## src/rtl/key_led_pattern_pkg.sv

```systemverilog
// Shared mode encoding and limits for the key-driven LED pattern block.
// KEY_LED_BREATH_EN adds the BREATH mode and moves the wrap point to it.
package key_led_pkg;

  typedef enum logic [2:0] {
    MODE_OFF    = 3'd0,
    MODE_ON     = 3'd1,
    MODE_BLINK  = 3'd2,
    MODE_RUN    = 3'd3,
    MODE_PING   = 3'd4,
    MODE_BREATH = 3'd5
  } mode_e;

  localparam int NUM_SPEED = 4;

`ifdef KEY_LED_BREATH_EN
  localparam mode_e MODE_LAST = MODE_BREATH;
`else
  localparam mode_e MODE_LAST = MODE_PING;
`endif

  function automatic mode_e nextMode(input mode_e m);
    return (m == MODE_LAST) ? MODE_OFF : mode_e'(m + 3'd1);
  endfunction

endpackage

```

## src/rtl/key_led_pattern_if.sv

```systemverilog
// Board-side bundle: raw key pins in, LED drive and status out.
interface key_led_pattern_if #(
  parameter int NUM_LED = 4
);
  logic [1:0]         key;
  logic [NUM_LED-1:0] led;
  logic [2:0]         mode;
  logic [1:0]         speed;

  modport master (output key, input led, mode, speed);
  modport slave  (input key, output led, mode, speed);
endinterface

```

## src/rtl/key_led_pattern_debounce.sv

```systemverilog
// One push-button: 2-flop synchroniser, debounce counter and a 1-cycle
// press pulse on the accepted released->pressed transition.
module key_debounce #(
  parameter int DEBOUNCE_CYC = 1_000_000
) (
  input  logic sys_clk,
  input  logic sys_rst,
  input  logic key_i,
  output logic press_o
);

  localparam int CW = $clog2(DEBOUNCE_CYC + 1);

  logic          sync1_q, sync2_q;
  logic          stable_q, stable_d;
  logic          press_q, press_d;
  logic [CW-1:0] cnt_q, cnt_d;

  always_ff @(posedge sys_clk or posedge sys_rst) begin
    if (sys_rst) begin
      sync1_q  <= 1'b1;
      sync2_q  <= 1'b1;
      stable_q <= 1'b1;
      press_q  <= 1'b0;
      cnt_q    <= '0;
    end else begin
      sync1_q  <= key_i;
      sync2_q  <= sync1_q;
      stable_q <= stable_d;
      press_q  <= press_d;
      cnt_q    <= cnt_d;
    end
  end

  // The level flips once the synced value has disagreed for DEBOUNCE_CYC
  // cycles beyond the first mismatch; only the falling flip is an event.
  always_comb begin
    stable_d = stable_q;
    press_d  = 1'b0;
    cnt_d    = '0;
    if (sync2_q != stable_q) begin
      if (cnt_q == CW'(DEBOUNCE_CYC)) begin
        stable_d = sync2_q;
        press_d  = ~sync2_q;
      end else begin
        cnt_d = cnt_q + CW'(1);
      end
    end
  end

  assign press_o = press_q;

endmodule

```

## src/rtl/key_led_pattern.sv

```systemverilog
// Two-key LED pattern generator: key[0] cycles the mode, key[1] the speed.
// Define KEY_LED_BREATH_EN to add the PWM BREATH mode.
module key_led_pattern
  import key_led_pkg::*;
#(
  parameter int NUM_LED      = 4,
  parameter int CNT_TICK     = 25_000_000,
  parameter int DEBOUNCE_CYC = 1_000_000
) (
  input logic              sys_clk,
  input logic              sys_rst,
  key_led_pattern_if.slave bus
);

  localparam int                 TW  = $clog2(CNT_TICK);
  localparam logic [NUM_LED-1:0] ONE = NUM_LED'(1);

  logic               modePress, speedPress, tick;
  mode_e              mode_q, mode_d;
  logic [1:0]         speed_q, speed_d;
  logic [TW-1:0]      cnt_q, cnt_d, lastCnt;
  logic [31:0]        period;
  logic               load_q;
  logic [NUM_LED-1:0] led_q, led_d;
  logic               dir_q, dir_d;
`ifdef KEY_LED_BREATH_EN
  logic [7:0]         pwm_q, pwm_d, duty_q, duty_d;
  logic               dutyUp_q, dutyUp_d;
  logic [TW-1:0]      bdiv_q, bdiv_d, stepLast;
`endif

  key_debounce #(.DEBOUNCE_CYC(DEBOUNCE_CYC)) u_key0 (
    .sys_clk(sys_clk), .sys_rst(sys_rst), .key_i(bus.key[0]), .press_o(modePress)
  );
  key_debounce #(.DEBOUNCE_CYC(DEBOUNCE_CYC)) u_key1 (
    .sys_clk(sys_clk), .sys_rst(sys_rst), .key_i(bus.key[1]), .press_o(speedPress)
  );

  assign period  = 32'(CNT_TICK) >> speed_q;
  assign lastCnt = TW'(period - 32'd1);
  assign tick    = (cnt_q == lastCnt);
`ifdef KEY_LED_BREATH_EN
  assign stepLast = ((period >> 9) == 32'd0) ? '0 : TW'((period >> 9) - 32'd1);
`endif

  always_ff @(posedge sys_clk or posedge sys_rst) begin
    if (sys_rst) begin
      mode_q   <= MODE_OFF;
      speed_q  <= '0;
      cnt_q    <= '0;
      load_q   <= 1'b0;
      led_q    <= '0;
      dir_q    <= 1'b1;
`ifdef KEY_LED_BREATH_EN
      pwm_q    <= '0;
      duty_q   <= '0;
      dutyUp_q <= 1'b1;
      bdiv_q   <= '0;
`endif
    end else begin
      mode_q   <= mode_d;
      speed_q  <= speed_d;
      cnt_q    <= cnt_d;
      load_q   <= modePress;
      led_q    <= led_d;
      dir_q    <= dir_d;
`ifdef KEY_LED_BREATH_EN
      pwm_q    <= pwm_d;
      duty_q   <= duty_d;
      dutyUp_q <= dutyUp_d;
      bdiv_q   <= bdiv_d;
`endif
    end
  end

  // Any press restarts the step timer so the new mode/speed begins cleanly.
  always_comb begin
    mode_d  = modePress ? nextMode(mode_q) : mode_q;
    speed_d = speed_q + {1'b0, speedPress};
    cnt_d   = (modePress || speedPress || tick) ? '0 : cnt_q + TW'(1);
  end

  // load_q marks the cycle after a mode press, when the new mode seeds its pattern.
  always_comb begin
    led_d = led_q;
    dir_d = dir_q;
`ifdef KEY_LED_BREATH_EN
    pwm_d    = pwm_q;
    duty_d   = duty_q;
    dutyUp_d = dutyUp_q;
    bdiv_d   = bdiv_q;
`endif
    case (mode_q)
      MODE_OFF:   led_d = '0;
      MODE_ON:    led_d = '1;
      MODE_BLINK: begin
        if (load_q)    led_d = '1;
        else if (tick) led_d = ~led_q;
      end
      MODE_RUN: begin
        if (load_q)    led_d = ONE;
        else if (tick) led_d = (led_q << 1) | (led_q >> (NUM_LED - 1));
      end
      MODE_PING: begin
        if (load_q) begin
          led_d = ONE;
          dir_d = 1'b1;
        end else if (NUM_LED == 1) begin
          led_d = ONE;
        end else if (tick) begin
          if (dir_q) begin
            if (led_q[NUM_LED-1]) begin
              dir_d = 1'b0;
              led_d = led_q >> 1;
            end else begin
              led_d = led_q << 1;
            end
          end else begin
            if (led_q[0]) begin
              dir_d = 1'b1;
              led_d = led_q << 1;
            end else begin
              led_d = led_q >> 1;
            end
          end
        end
      end
`ifdef KEY_LED_BREATH_EN
      MODE_BREATH: begin
        if (load_q) begin
          led_d    = '0;
          pwm_d    = '0;
          duty_d   = '0;
          dutyUp_d = 1'b1;
          bdiv_d   = '0;
        end else begin
          led_d = {NUM_LED{pwm_q < duty_q}};
          pwm_d = pwm_q + 8'd1;
          if (bdiv_q == stepLast) begin
            bdiv_d = '0;
            if (dutyUp_q) begin
              if (duty_q == 8'd255) begin
                dutyUp_d = 1'b0;
                duty_d   = 8'd254;
              end else begin
                duty_d = duty_q + 8'd1;
              end
            end else begin
              if (duty_q == 8'd0) begin
                dutyUp_d = 1'b1;
                duty_d   = 8'd1;
              end else begin
                duty_d = duty_q - 8'd1;
              end
            end
          end else begin
            bdiv_d = bdiv_q + TW'(1);
          end
        end
      end
`endif
      default: led_d = '0;
    endcase
  end

  assign bus.led   = led_q;
  assign bus.mode  = mode_q;
  assign bus.speed = speed_q;

endmodule

```

## src/flat_wrapper.sv

```systemverilog
// flat-port wrapper written by rule: the top's interface ports become plain ports
module key_led_pattern_flat import key_led_pkg::*;
#(
  parameter int NUM_LED      = 4,
  parameter int CNT_TICK     = 25_000_000,
  parameter int DEBOUNCE_CYC = 1_000_000
)
  (sys_clk, sys_rst, bus_key, bus_led, bus_mode, bus_speed);
  key_led_pattern_if #(.NUM_LED(NUM_LED)) bus_i ();
  input logic sys_clk;
  input logic sys_rst;
  input wire logic [$bits(bus_i.key)-1:0] bus_key;
  output wire logic [$bits(bus_i.led)-1:0] bus_led;
  output wire logic [$bits(bus_i.mode)-1:0] bus_mode;
  output wire logic [$bits(bus_i.speed)-1:0] bus_speed;
  assign bus_i.key = bus_key;
  assign bus_led = bus_i.led;
  assign bus_mode = bus_i.mode;
  assign bus_speed = bus_i.speed;
  key_led_pattern #(.NUM_LED(NUM_LED), .CNT_TICK(CNT_TICK), .DEBOUNCE_CYC(DEBOUNCE_CYC)) u_core (.sys_clk(sys_clk), .sys_rst(sys_rst), .bus(bus_i));
endmodule
```

## config.mk

```make
export PLATFORM = asap7
export DESIGN_NAME = key_led_pattern_flat
export DESIGN_NICKNAME = d
export VERILOG_FILES = /design/src/rtl/key_led_pattern_pkg.sv /design/src/rtl/key_led_pattern_if.sv /design/src/rtl/key_led_pattern_debounce.sv /design/src/rtl/key_led_pattern.sv /design/src/flat_wrapper.sv
export SDC_FILE = /design/constraint.sdc
export NUM_CORES = 1
export LEC_CHECK = 0
export BUFFER_PORTS_ARGS = -buffer_cell BUFx4_ASAP7_75t_R
export CAP_MARGIN = 20
export CORE_ASPECT_RATIO = 1.2
export CORE_UTILIZATION = 30
export CORNER = BC
export CTS_CLUSTER_DIAMETER = 50
export DETAILED_ROUTE_END_ITERATION = 7
export SLEW_MARGIN = 40
export SYNTH_ARGS = -nofsm -noshare
export SYNTH_HDL_FRONTEND = slang
export SYNTH_HIERARCHICAL = 1
export SYNTH_MINIMUM_KEEP_SIZE = 0
export SYNTH_SLANG_ARGS = --single-unit
```

## constraint.sdc

```tcl
# times in ps, capacitances in fF
create_clock -name sys_clk -period 375 [get_ports sys_clk]
set_input_delay 93.75 -clock sys_clk [delete_from_list [all_inputs] [get_ports sys_clk]]
set_output_delay 93.75 -clock sys_clk [all_outputs]
set_load 10 [all_outputs]
```

==> results of run 1 <==
report_power, final:
group | switching [mW] | leakage (nW) | internal, mW
clock network | 0.116 | 1.60 | 0.123
logic | 0.0198 | 25.6 | 0.00781
registers | 0.00473 | 8.57 | 0.195
layout by cell type (no fill, tap or decap), drive strengths merged, types with 10 or more instances in the layout:
cell | netlist | layout
NAND2 | 45 | 45
AO21 | 18 | 18
TIEHI | 3 | 84
INV | 37 | 39
DFFASRHQN | 84 | 84
OAI21 | 14 | 14
AOI21 | 11 | 11
BUF | 19 | 29
OR4 | 18 | 18
OR3 | 27 | 27
AND2 | 25 | 25
XOR2 | 10 | 10
AND3 | 60 | 60
OR2 | 15 | 15
worst max-delay path: stages (launching register included):
cell and delay (ps):
DFFASRHQNx1 73, INVx1 32, AO21x1 21, OR5x1 31, OR5x1 51, OA211x2 54
OA211x2 44
final cells by class:
class | instances | area, µm²
clock buffer | 14 | 1.808
clock inverter | 2 | 0.1604
fill | 1010 | 140.4
inverter | 37 | 1.618
multi-input combinational | 302 | 30.60
sequential | 84 | 31.84
tap | 118 | 3.441
tie | 84 | 3.674
timing repair buffer | 15 | 1.487
cells in the mapped netlist:
| library cell | number |
|---|---|
| DFFASRHQNx1 | 84 |
| AND3x1 | 55 |
| NAND2x1 | 45 |
| INVx1 | 37 |
| AND2x2 | 25 |
| OR3x1 | 20 |
| AO21x1 | 18 |
| OR4x1 | 15 |
| OAI21x1 | 14 |
| AOI21x1 | 11 |
| OR2x2 | 11 |
| XOR2x2 | 10 |
| OA211x2 | 9 |
| BUFx2 | 8 |
| NOR2x1 | 8 |
| XNOR2x2 | 8 |
| AND4x1 | 7 |
| OA21x2 | 7 |
| BUFx3 | 6 |
| AND3x2 | 5 |
| BUFx6f | 5 |
| OR5x1 | 5 |
| NAND3x1 | 4 |
| OR2x4 | 4 |
| OR3x4 | 4 |
| AND5x1 | 3 |
| OR3x2 | 3 |
| OR4x2 | 3 |
| TIEHIx1 | 3 |
| AO32x1 | 2 |
| AO22x1 | 1 |
| AOI211x1 | 1 |
| AOI22x1 | 1 |
| OA33x2 | 1 |
| OR5x2 | 1 |
| XNOR2x1 | 1 |
path summary, 6_finish.rpt:
kind	startpoint	endpoint	slack (ps)
max in group asynchronous	sys_rst	u_core/bus.led[1]	225
min	u_core/u_key1/sync1_q	u_core/u_key1/sync2_q	30
min in group asynchronous	sys_rst	u_core/u_key1/cnt_q[2]	69
max	u_core/bus.speed[0]	u_core/cnt_q[20]	57
min reg2reg	u_core/u_key1/sync1_q	u_core/u_key1/sync2_q	30
max reg2reg	u_core/bus.speed[0]	u_core/cnt_q[20]	57
through the flow:
step                util (%)  setup slack [ps]  cell area [µm²]  instances
floorplan                  -             101.4            69.58        526
global placement       33.79             68.57            72.67        640
detailed placement     33.79             66.42            72.67        640
CTS                    34.71             62.91            74.64        656
global route           34.71             52.16            74.64        656
finish                 34.71             56.79            74.64        656
flip-flops by register name, indices dropped and copies added, names as in the netlist:
| register | flops |
|---|---|
| u_core/dir_q | 1 |
| u_core/u_key0/stable_q | 1 |
| u_core/u_key0/sync2_q | 1 |
| u_core/u_key0/press_o | 1 |
| u_core/u_key0/cnt_q | 20 |
| u_core/cnt_q | 25 |
| u_core/u_key1/stable_q | 1 |
| u_core/u_key1/sync1_q | 1 |
| u_core/u_key1/press_o | 1 |
| u_core/u_key1/sync2_q | 1 |
| u_core/bus.speed | 2 |
| u_core/bus.led | 4 |
| u_core/u_key1/cnt_q | 20 |
| u_core/bus.mode | 3 |
| u_core/u_key0/sync1_q | 1 |
| u_core/load_q | 1 |
per-layer routing:
metal | global-route usage, % | vias up | routed length (µm)
M6 | 0 | 0 | 0
M1 | - | 1622 | -
M4 | 1.309 | 30 | 48
M2 | 10.10 | 2465 | 417
M5 | 1.253 | 0 | 20
M3 | 10.58 | 136 | 594
M7 | 0 | - | 0
cells by family (layout without fill, tap and decap cells):
kind of cell | after synthesis | in the layout
other | 3 | 84
and+or+nand+nor | 218 | 218
AOI/OAI and AO/OA | 65 | 65
xor gates and xnor gates | 19 | 19
DFF | 84 | 84
buffers and inverters | 56 | 68
==> impl_metrics.csv, run 1 <==
group,metric,value,unit
cts,cts_tree,"done",
synthesis,synth-simple-area-share,30.98,%
synthesis,yosysWarnings,35,
synthesis,ys_seq_area_share,48.22,%
synthesis,syn_avg_cell_area,0.1484,µm²
routing,drt_first_pass_iters,3,
synthesis,synth.area.top_cells,"DFFASRHQNx1 48%, AND3x1 7.3%, NAND2x1 6.0%",
final_layout,fin_nets,537,
cts,cts.sinks,84,
place,gp_congestion,0.5114,
floorplanning,dieHeight,18.25,µm
final_layout,antenna_cells,0,
sta,final_hold_viol_count,0,
cts,ctsResizeCount,0,
cts,clkTransAtPathRegs,19,ps
worst_setup_path,r2r.worst_path.cells,6,
sta,relSlewSlack,58.69,%
sta,tns,0,ps
routing,ant_nets,0,
sta,fin_crit_sh,84.86,%
cts,cts_buffers,9,
synthesis,synth_xor_area_share,4.637,%
worst_setup_path,crit_required,419,ps
synthesis,synth_compound_area_share,10.73,%
power_and_ir_drop,leakagePower,35.77,nW
floorplanning,initial_core_util,30.71,%
synthesis,synth_area,66.03,µm²
routing,drc,0,
place,dp_hpwl,806.8,µm
worst_hold_path,hp-class,"flip-flop to flip-flop",
worst_hold_path,whs_path_depth,1,
global_routing,track_usage,4.801,%
final_layout,drive_above_1_share,22.68,%
global_routing,grt_overflow,0,
synthesis,synth_seq_cells,84,
cts,root_buffer,"BUFx4",
synthesis,synth_comb_area_leader,"simple AND/OR/NAND/NOR gates",
floorplanning,io_pins,13,
floorplanning,fp.dieW,15.54,µm
cts,htreeDepth,3,
sta,clock_skew,3.065,ps
power_and_ir_drop,power_density,6261,mW/mm²
synthesis,syn_inst,445,
cts,clk_path_buf_depth,2,
power_and_ir_drop,p_total,467.3,µW
floorplanning,core_region_area,215.1,µm²
run,cap_violations,0,
routing,viasPerCell,6.483,
global_routing,grt_max_degree,26,
routing,vias,4253,
sta,fmax,3143,MHz
final_layout,area_growth_syn_to_layout,13.03,%
sta,tightest_slew,132.2,ps
sta,drv_slew,0,
place,io_buffer_count,12,
status,outcome,"finished, final reports clean",
worst_setup_path,critPathArrivalTime,362,ps
synthesis,synth_top_area_share,48.22,%
cts,worstSkewPairLatency,48,ps
global_routing,grt_pass1_vias,4058,
synthesis,synthAdderAreaFrac,0,%
synthesis,synthDistinctLibCells,36,
cts,postCtsSetupRepairBufs,0,
routing,wl_per_cell,1.648,µm
floorplanning,fp.dieArea,283.7,µm²
synthesis,synth_largest_area_cell,"DFFASRHQNx1",
sta,setup-violations-final,0,
sta,layout_min_cycle_time,318.2,ps
worst_setup_path,setup.worst_path.start_class,"flip-flop",
routing,drtIter0Drc,87,
sta,rsz0062_at_grt,"no",
cts,holdBufCountCts,0,
worst_setup_path,critical_path_class,"flip-flop to flip-flop",
floorplanning,rows,59,
sta,fin_hold_ws,30.02,ps
global_routing,grt_pass1_wl,1834,µm
worst_setup_path,worstPathMaxFanout,25,
power_and_ir_drop,vdd_drop_max,0.001628,V
worst_setup_path,critPathCaptureType,"flip-flop",
routing,wl,1081,µm
Power figures use the tool's default switching activity.
==> inputs of run 2 (changes only) <==
==> constraint.sdc (replaced) <==
# times in ps, capacitances in fF
create_clock -name sys_clk -period 270 [get_ports sys_clk]
set_input_delay 67.5 -clock sys_clk [delete_from_list [all_inputs] [get_ports sys_clk]]
set_output_delay 67.5 -clock sys_clk [all_outputs]
set_load 10 [all_outputs]
==> impl_metrics.csv, run 2 (synthesis results as in run 1) <==
group,metric,value,unit
cts,clkTransAtPathRegs,19,ps
cts,cts_buffers,9,
worst_setup_path,setup.worst_path.start_class,"flip-flop",
routing,viasPerCell,6.554,
routing,vias,4391,
final_layout,regMostFlops,"u_core/cnt_q",
routing,wl_m2,419,µm
routing,ant_nets,0,
place,gp_congestion,0.5226,
routing,dr.max_layer_used,"M5",
routing,drtIter0Drc,57,
routing,wl_per_cell,1.682,µm
routing,route.m3.wl,617,µm
global_routing,grt_max_degree,27,
worst_setup_path,reg2reg_slack,11,ps
worst_setup_path,critPathArrivalTime,293,ps
worst_setup_path,crit_required,304,ps
sta,rsz0062_at_grt,"no",
worst_hold_path,whs_path_depth,1,
power_and_ir_drop,leakagePower,37.58,nW
global_routing,grt_pass1_wl,1898,µm
worst_setup_path,r2r.worst_path.cells,7,
power_and_ir_drop,p_switching,190.7,µW
sta,clock_skew,3.027,ps
final_layout,final_cell_mix,"84 x DFFASRHQNx1, 84 x TIEHIx1, 55 x AND3x1, 45 x NAND2x1, 36 x INVx1",
power_and_ir_drop,pwr-share-seq,45.1,%
cts,cts.sinks,84,
routing,wl,1127,µm
floorplanning,fp.dieW,15.54,µm
final_layout,largest_reg_flops,25,
power_and_ir_drop,p_sw_share,31.06,%
global_routing,track_usage,4.987,%
floorplanning,fp.dieArea,283.7,µm²
routing,dr_wl_m4,63,µm
floorplanning,core_region_area,215.1,µm²
cts,holdBufCountCts,0,
global_routing,grt_overflow,0,
power_and_ir_drop,internal-power,423.3,µW
final_layout,area_growth_syn_to_layout,14.57,%
sta,fin_ws,10.76,ps
place,dp_slack,14.18,ps
cts,root_buffer,"BUFx4",
global_routing,grt_pass1_vias,4096,
cts,clk_path_buf_depth,2,
floorplanning,rows,59,
final_layout,antenna_cells,0,
final_layout,fin_nets,552,
sta,layout_min_cycle_time,259.2,ps
final_layout,nFillCells,1001,
power_and_ir_drop,power_density,8117,mW/mm²
worst_hold_path,hp-class,"input pin to flip-flop",
power_and_ir_drop,pwr-share-clk,48.4,%
final_layout,reg.largest.list,"u_core/cnt_q: 25 flops, u_core/u_key0/cnt_q: 20 flops, u_core/u_key1/cnt_q: 20 flops",
routing,drc,0,
place,dp_hpwl,838.5,µm
worst_setup_path,worstPathMaxFanout,5,
power_and_ir_drop,vdd_drop_max,0.002278,V
cts,ctsResizeCount,0,
cts,worstSkewPairLatency,48,ps
floorplanning,initial_core_util,30.71,%
power_and_ir_drop,combPwrFrac,6.5,%
sta,fmax,3857,MHz
cts,postCtsSetupRepairBufs,0,
cts,htreeDepth,3,
floorplanning,io_pins,13,
sta,drv_slew,0,
sta,fin_crit_sh,96.01,%
sta,tightest_slew,126.4,ps
run,cap_violations,0,
place,io_buffer_count,12,
sta,final_hold_viol_count,0,
routing,drt_first_pass_iters,3,
status,outcome,"finished, final reports clean",
worst_setup_path,critical_path_class,"flip-flop to flip-flop",
final_layout,final_core_util,35.18,%
cts,cts_tree,"done",
sta,relSlewSlack,60.51,%
sta,setup-violations-final,0,
final_layout,drive_above_1_share,24.82,%
floorplanning,dieHeight,18.25,µm
worst_setup_path,critPathCaptureType,"flip-flop",
-- run 2: power by group through the flow --
stage          clock, mW  combinational [mW]  sequential, mW
5_1_grt            0.316              0.0427           0.277
2_1_floorplan          0              0.0358           0.284
4_1_cts            0.301              0.0399           0.277
3_5_place_dp           0              0.0398           0.285
3_3_place_gp           0              0.0395           0.285
6_report           0.297              0.0398           0.277
-- run 2: worst paths after layout --
kind                                       start                endpoint
min in group asynchronous                sys_rst      u_core/bus.mode[0]
setup reg to reg                 u_core/cnt_q[1]        u_core/cnt_q[22]
max in group asynchronous                sys_rst  u_core/u_key0/cnt_q[8]
setup / recovery                 u_core/cnt_q[1]        u_core/cnt_q[22]
hold reg to reg            u_core/u_key1/sync1_q   u_core/u_key1/sync2_q
hold / removal                        bus_key[1]   u_core/u_key1/sync1_q
-- run 2: cell type report --
class                           count  area (µm²)  share of cell area (%)
Clock buffer                       14       1.589                   2.101
Clock inverter                      1     0.07290                 0.09636
Inverter                           37       1.633                   2.158
Multi-Input combinational cell    302       30.60                   40.45
Sequential cell                    84       31.84                   42.09
Tap cell                          118       3.441                   4.548
Tie cell                           84       3.674                   4.856
Timing Repair Buffer               30       2.799                   3.700
-- run 2: critical path, stage by stage (launching register included) --
cell	delay (ps)
DFFASRHQNx1	54
OR5x2	46
OR5x1	35
OR4x1	36
BUFx3	21
OR3x1	24
NAND2x1	9
AND3x1	18
-- run 2: metrics by stage --
step / instance area (µm²) / power (mW) / TNS, ps / std cells / hold WS, ps
after detailed placement: 73.99 / 0.3252 / 0 / 655 / 31.97
after global placement: 73.99 / 0.3248 / 0 / 655 / 31.38
final: 75.66 / 0.6141 / 0 / 670 / 21.74
after global routing: 75.66 / 0.6359 / 0 / 670 / 16.93
after floorplan: 69.59 / 0.3201 / -3.289 / 526 / 30.83
after CTS: 75.66 / 0.6183 / 0 / 670 / 19.65
-- run 2: metal layers --
| layer | GRT usage, % | vias to the layer above |
|---|---|---|
| M1 | - | 1650 |
| M2 | 10.86 | 2529 |
| M3 | 10.59 | 188 |
| M4 | 1.047 | 24 |
| M5 | 1.746 | 0 |
| M6 | 0 | 0 |
| M7 | 0 | - |
==> inputs of run 3 (changes only) <==
--- a/config.mk
+++ b/config.mk
@@ -15,6 +15,4 @@
 export SLEW_MARGIN = 40
 export SYNTH_ARGS = -nofsm -noshare
 export SYNTH_HDL_FRONTEND = slang
-export SYNTH_HIERARCHICAL = 1
-export SYNTH_MINIMUM_KEEP_SIZE = 0
 export SYNTH_SLANG_ARGS = --single-unit
==> constraint.sdc (replaced) <==
# times in ps, capacitances in fF
create_clock -name sys_clk -period 320 [get_ports sys_clk]
set_input_delay 80 -clock sys_clk [delete_from_list [all_inputs] [get_ports sys_clk]]
set_output_delay 80 -clock sys_clk [all_outputs]
set_load 10 [all_outputs]
==> impl_metrics.csv, run 3 <==
group,metric,value,unit
status,outcome,"finished, final reports clean",
sta,layout_min_cycle_time,280.9,ps
place,io_buffer_count,12,
routing,drtIter0Drc,111,
worst_setup_path,critical_path.max_stage_delay,70,ps
routing,vias,4306,
cts,cts_tree,"done",
power_and_ir_drop,p_total,544.3,µW
global_routing,grt_pass1_vias,4037,
cts,ctsResizeCount,0,
sta,setup-violations-final,0,
routing,wl,1105,µm
synthesis,synthDistinctLibCells,34,
final_layout,ff_latch_area,31.84,µm²
worst_setup_path,critPathArrivalTime,324,ps
final_layout,nFillCells,994,
synthesis,syn_avg_cell_area,0.1500,µm²
power_and_ir_drop,p_switching,162.1,µW
worst_setup_path,setup.worst_path.start_class,"flip-flop",
synthesis,synthTopCellsByCount,"84 x DFFASRHQNx1, 56 x AND3x1, 42 x NAND2x1",
worst_setup_path,path_cells,"INVx1, OA21x2, OA21x2, OR5x1, OA211x2, OA211x2",
final_layout,antenna_cells,0,
synthesis,ys.flop_type,"DFFASRHQNx1",
cts,cts.sinks,84,
cts,cts_buffers,9,
routing,drt_first_pass_iters,3,
synthesis,ys_async_sr_fraction,100.0,%
sta,fmax,3561,MHz
final_layout,reg.largest.list,"u_core.cnt_q: 25 flops, u_core.u_key0.cnt_q: 20 flops, u_core.u_key1.cnt_q: 20 flops",
floorplanning,dieHeight,18.04,µm
synthesis,yosysWarnings,1,
floorplanning,fp.dieW,15.37,µm
synthesis,syn_inst,429,
sta,relSlewSlack,71.75,%
sta,fin_ws,39.14,ps
final_layout,area_growth_syn_to_layout,14.36,%
routing,viasPerCell,6.686,
global_routing,track_usage,5.074,%
synthesis,synth_seq_cells,84,
worst_hold_path,hp-class,"flip-flop to flip-flop",
sta,clock_skew,3.048,ps
synthesis,synth.area.top_cells,"DFFASRHQNx1 49%, AND3x1 7.6%, NAND2x1 5.7%",
synthesis,synth_top_area_share,49.48,%
final_layout,final_cell_mix,"84 x DFFASRHQNx1, 84 x TIEHIx1, 56 x AND3x1, 42 x NAND2x1, 35 x INVx1",
global_routing,grt_pass1_wl,1850,µm
synthesis,synth_area,64.36,µm²
cts,clk_path_buf_depth,2,
routing,drc,0,
final_layout,regMostFlops,"u_core.cnt_q",
floorplanning,initial_core_util,30.29,%
place,dp_hpwl,792,µm
power_and_ir_drop,pwr-share-seq,42.9,%
synthesis,ys_seq_area_share,49.48,%
floorplanning,rows,59,
global_routing,grt_overflow,0,
cts,worstSkewPairLatency,48,ps
power_and_ir_drop,leakagePower,33.77,nW
cts,postCtsSetupRepairBufs,0,
run,cap_violations,0,
global_routing,grt_max_degree,46,
sta,drv_slew,0,
cts,holdBufCountCts,0,
cts,clkTransAtPathRegs,18,ps
place,dp_slack,45.03,ps
final_layout,design_area,73.60,µm²
power_and_ir_drop,power_density,7396,mW/mm²
power_and_ir_drop,combPwrFrac,5.9,%
worst_setup_path,critical_path_class,"flip-flop to flip-flop",
sta,tightest_slew,90.41,ps
final_layout,fin_nets,525,
sta,final_hold_viol_count,0,
floorplanning,core_region_area,212.5,µm²
worst_setup_path,critPathCaptureType,"flip-flop",
power_and_ir_drop,vdd_drop_max,0.002797,V
cts,root_buffer,"BUFx4",
routing,ant_nets,0,
routing,wl_per_cell,1.716,µm
final_layout,largest_reg_flops,25,
final_layout,drive_above_1_share,19.58,%
worst_setup_path,worstPathMaxFanout,25,
floorplanning,io_pins,13,
synthesis,synth_largest_area_cell,"DFFASRHQNx1",
sta,rsz0062_at_grt,"no",
floorplanning,fp.dieArea,277.3,µm²
worst_setup_path,crit_required,364,ps
sta,fin_hold_ws,30.95,ps
final_layout,multi_input_area,29.47,µm²
synthesis,synth_most_common_cell,"DFFASRHQNx1",
power_and_ir_drop,p_sw_share,29.78,%
place,gp_congestion,0.5133,
sta,fin_crit_sh,87.77,%
worst_setup_path,crit_slowest_cell,"DFFASRHQNx1",
sta,tns,0,ps
power_and_ir_drop,pwr-share-clk,51.2,%
power_and_ir_drop,internal-power,382.2,µW
cts,htreeDepth,3,
place,dpl_cell_area,71.63,µm²
[run 3: power by group through the flow]
stage / Sequential (mW) / Combinational (mW) / Clock (mW)
detailed placement: 0.241 / 0.0321 / 0
finish: 0.234 / 0.0323 / 0.279
global placement: 0.240 / 0.0319 / 0
global route: 0.233 / 0.0348 / 0.295
floorplan: 0.240 / 0.0274 / 0
CTS: 0.233 / 0.0322 / 0.285
[run 3: per-layer routing]
layer,global-route usage (%),wire (µm),up-vias
M7,0,0,-
M6,0,0,0
M5,1.684,23,0
M4,1.160,51,22
M3,10.78,595,149
M2,11.10,434,2534
M1,-,-,1601
[run 3: kinds of logic after synthesis]
| kind of cell | synth area share [%] |
|---|---|
| AOI/OAI and AO/OA | 11.24 |
| and+or+nand+nor | 29.29 |
| xor gates and xnor gates | 5.256 |
| other | 0.06797 |
| DFF | 49.48 |
| buffers and inverters | 4.667 |
[run 3: path summary, 6_finish.rpt]
check	end	depth (start not counted)	slack, ps	start
worst max-delay path	u_core.cnt_q[21]	6	39	u_core.bus.speed[0]
worst min register to register	u_core.u_key1.sync2_q	1	31	u_core.u_key1.sync1_q
max in group asynchronous	u_core.u_key1.stable_q	3	205	sys_rst
min in group asynchronous	u_core.u_key0.sync1_q	2	34	sys_rst
worst max register to register	u_core.cnt_q[21]	6	39	u_core.bus.speed[0]
worst min-delay path	u_core.u_key1.sync2_q	1	31	u_core.u_key1.sync1_q
[run 3: per-stage QoR]
stage / instances / utilization, %
4_1_cts: 644 / 34.64
6_report: 644 / 34.64
5_1_grt: 644 / 34.64
2_1_floorplan: 512 / -
3_5_place_dp: 628 / 33.71
3_3_place_gp: 628 / 33.71
[run 3: layout make-up]
type / instances / share of cell area, %
well taps: 118 / 4.675
repair buffers: 15 / 2.100
tie cells: 84 / 4.992
inverters: 37 / 2.258
clock buffers: 14 / 2.456
flip-flops and latches: 84 / 43.26
multi-input cells: 290 / 40.04
clock inverters: 2 / 0.2179
[run 3: critical path, delay by kind of cell (launching register included)]
| kind | cells | cell delay (ps) |
|---|---|---|
| buffers and inverters | 1 | 19 |
| AOI/OAI and AO/OA | 4 | 135 |
| DFF | 1 | 70 |
| and+or+nand+nor | 1 | 47 |
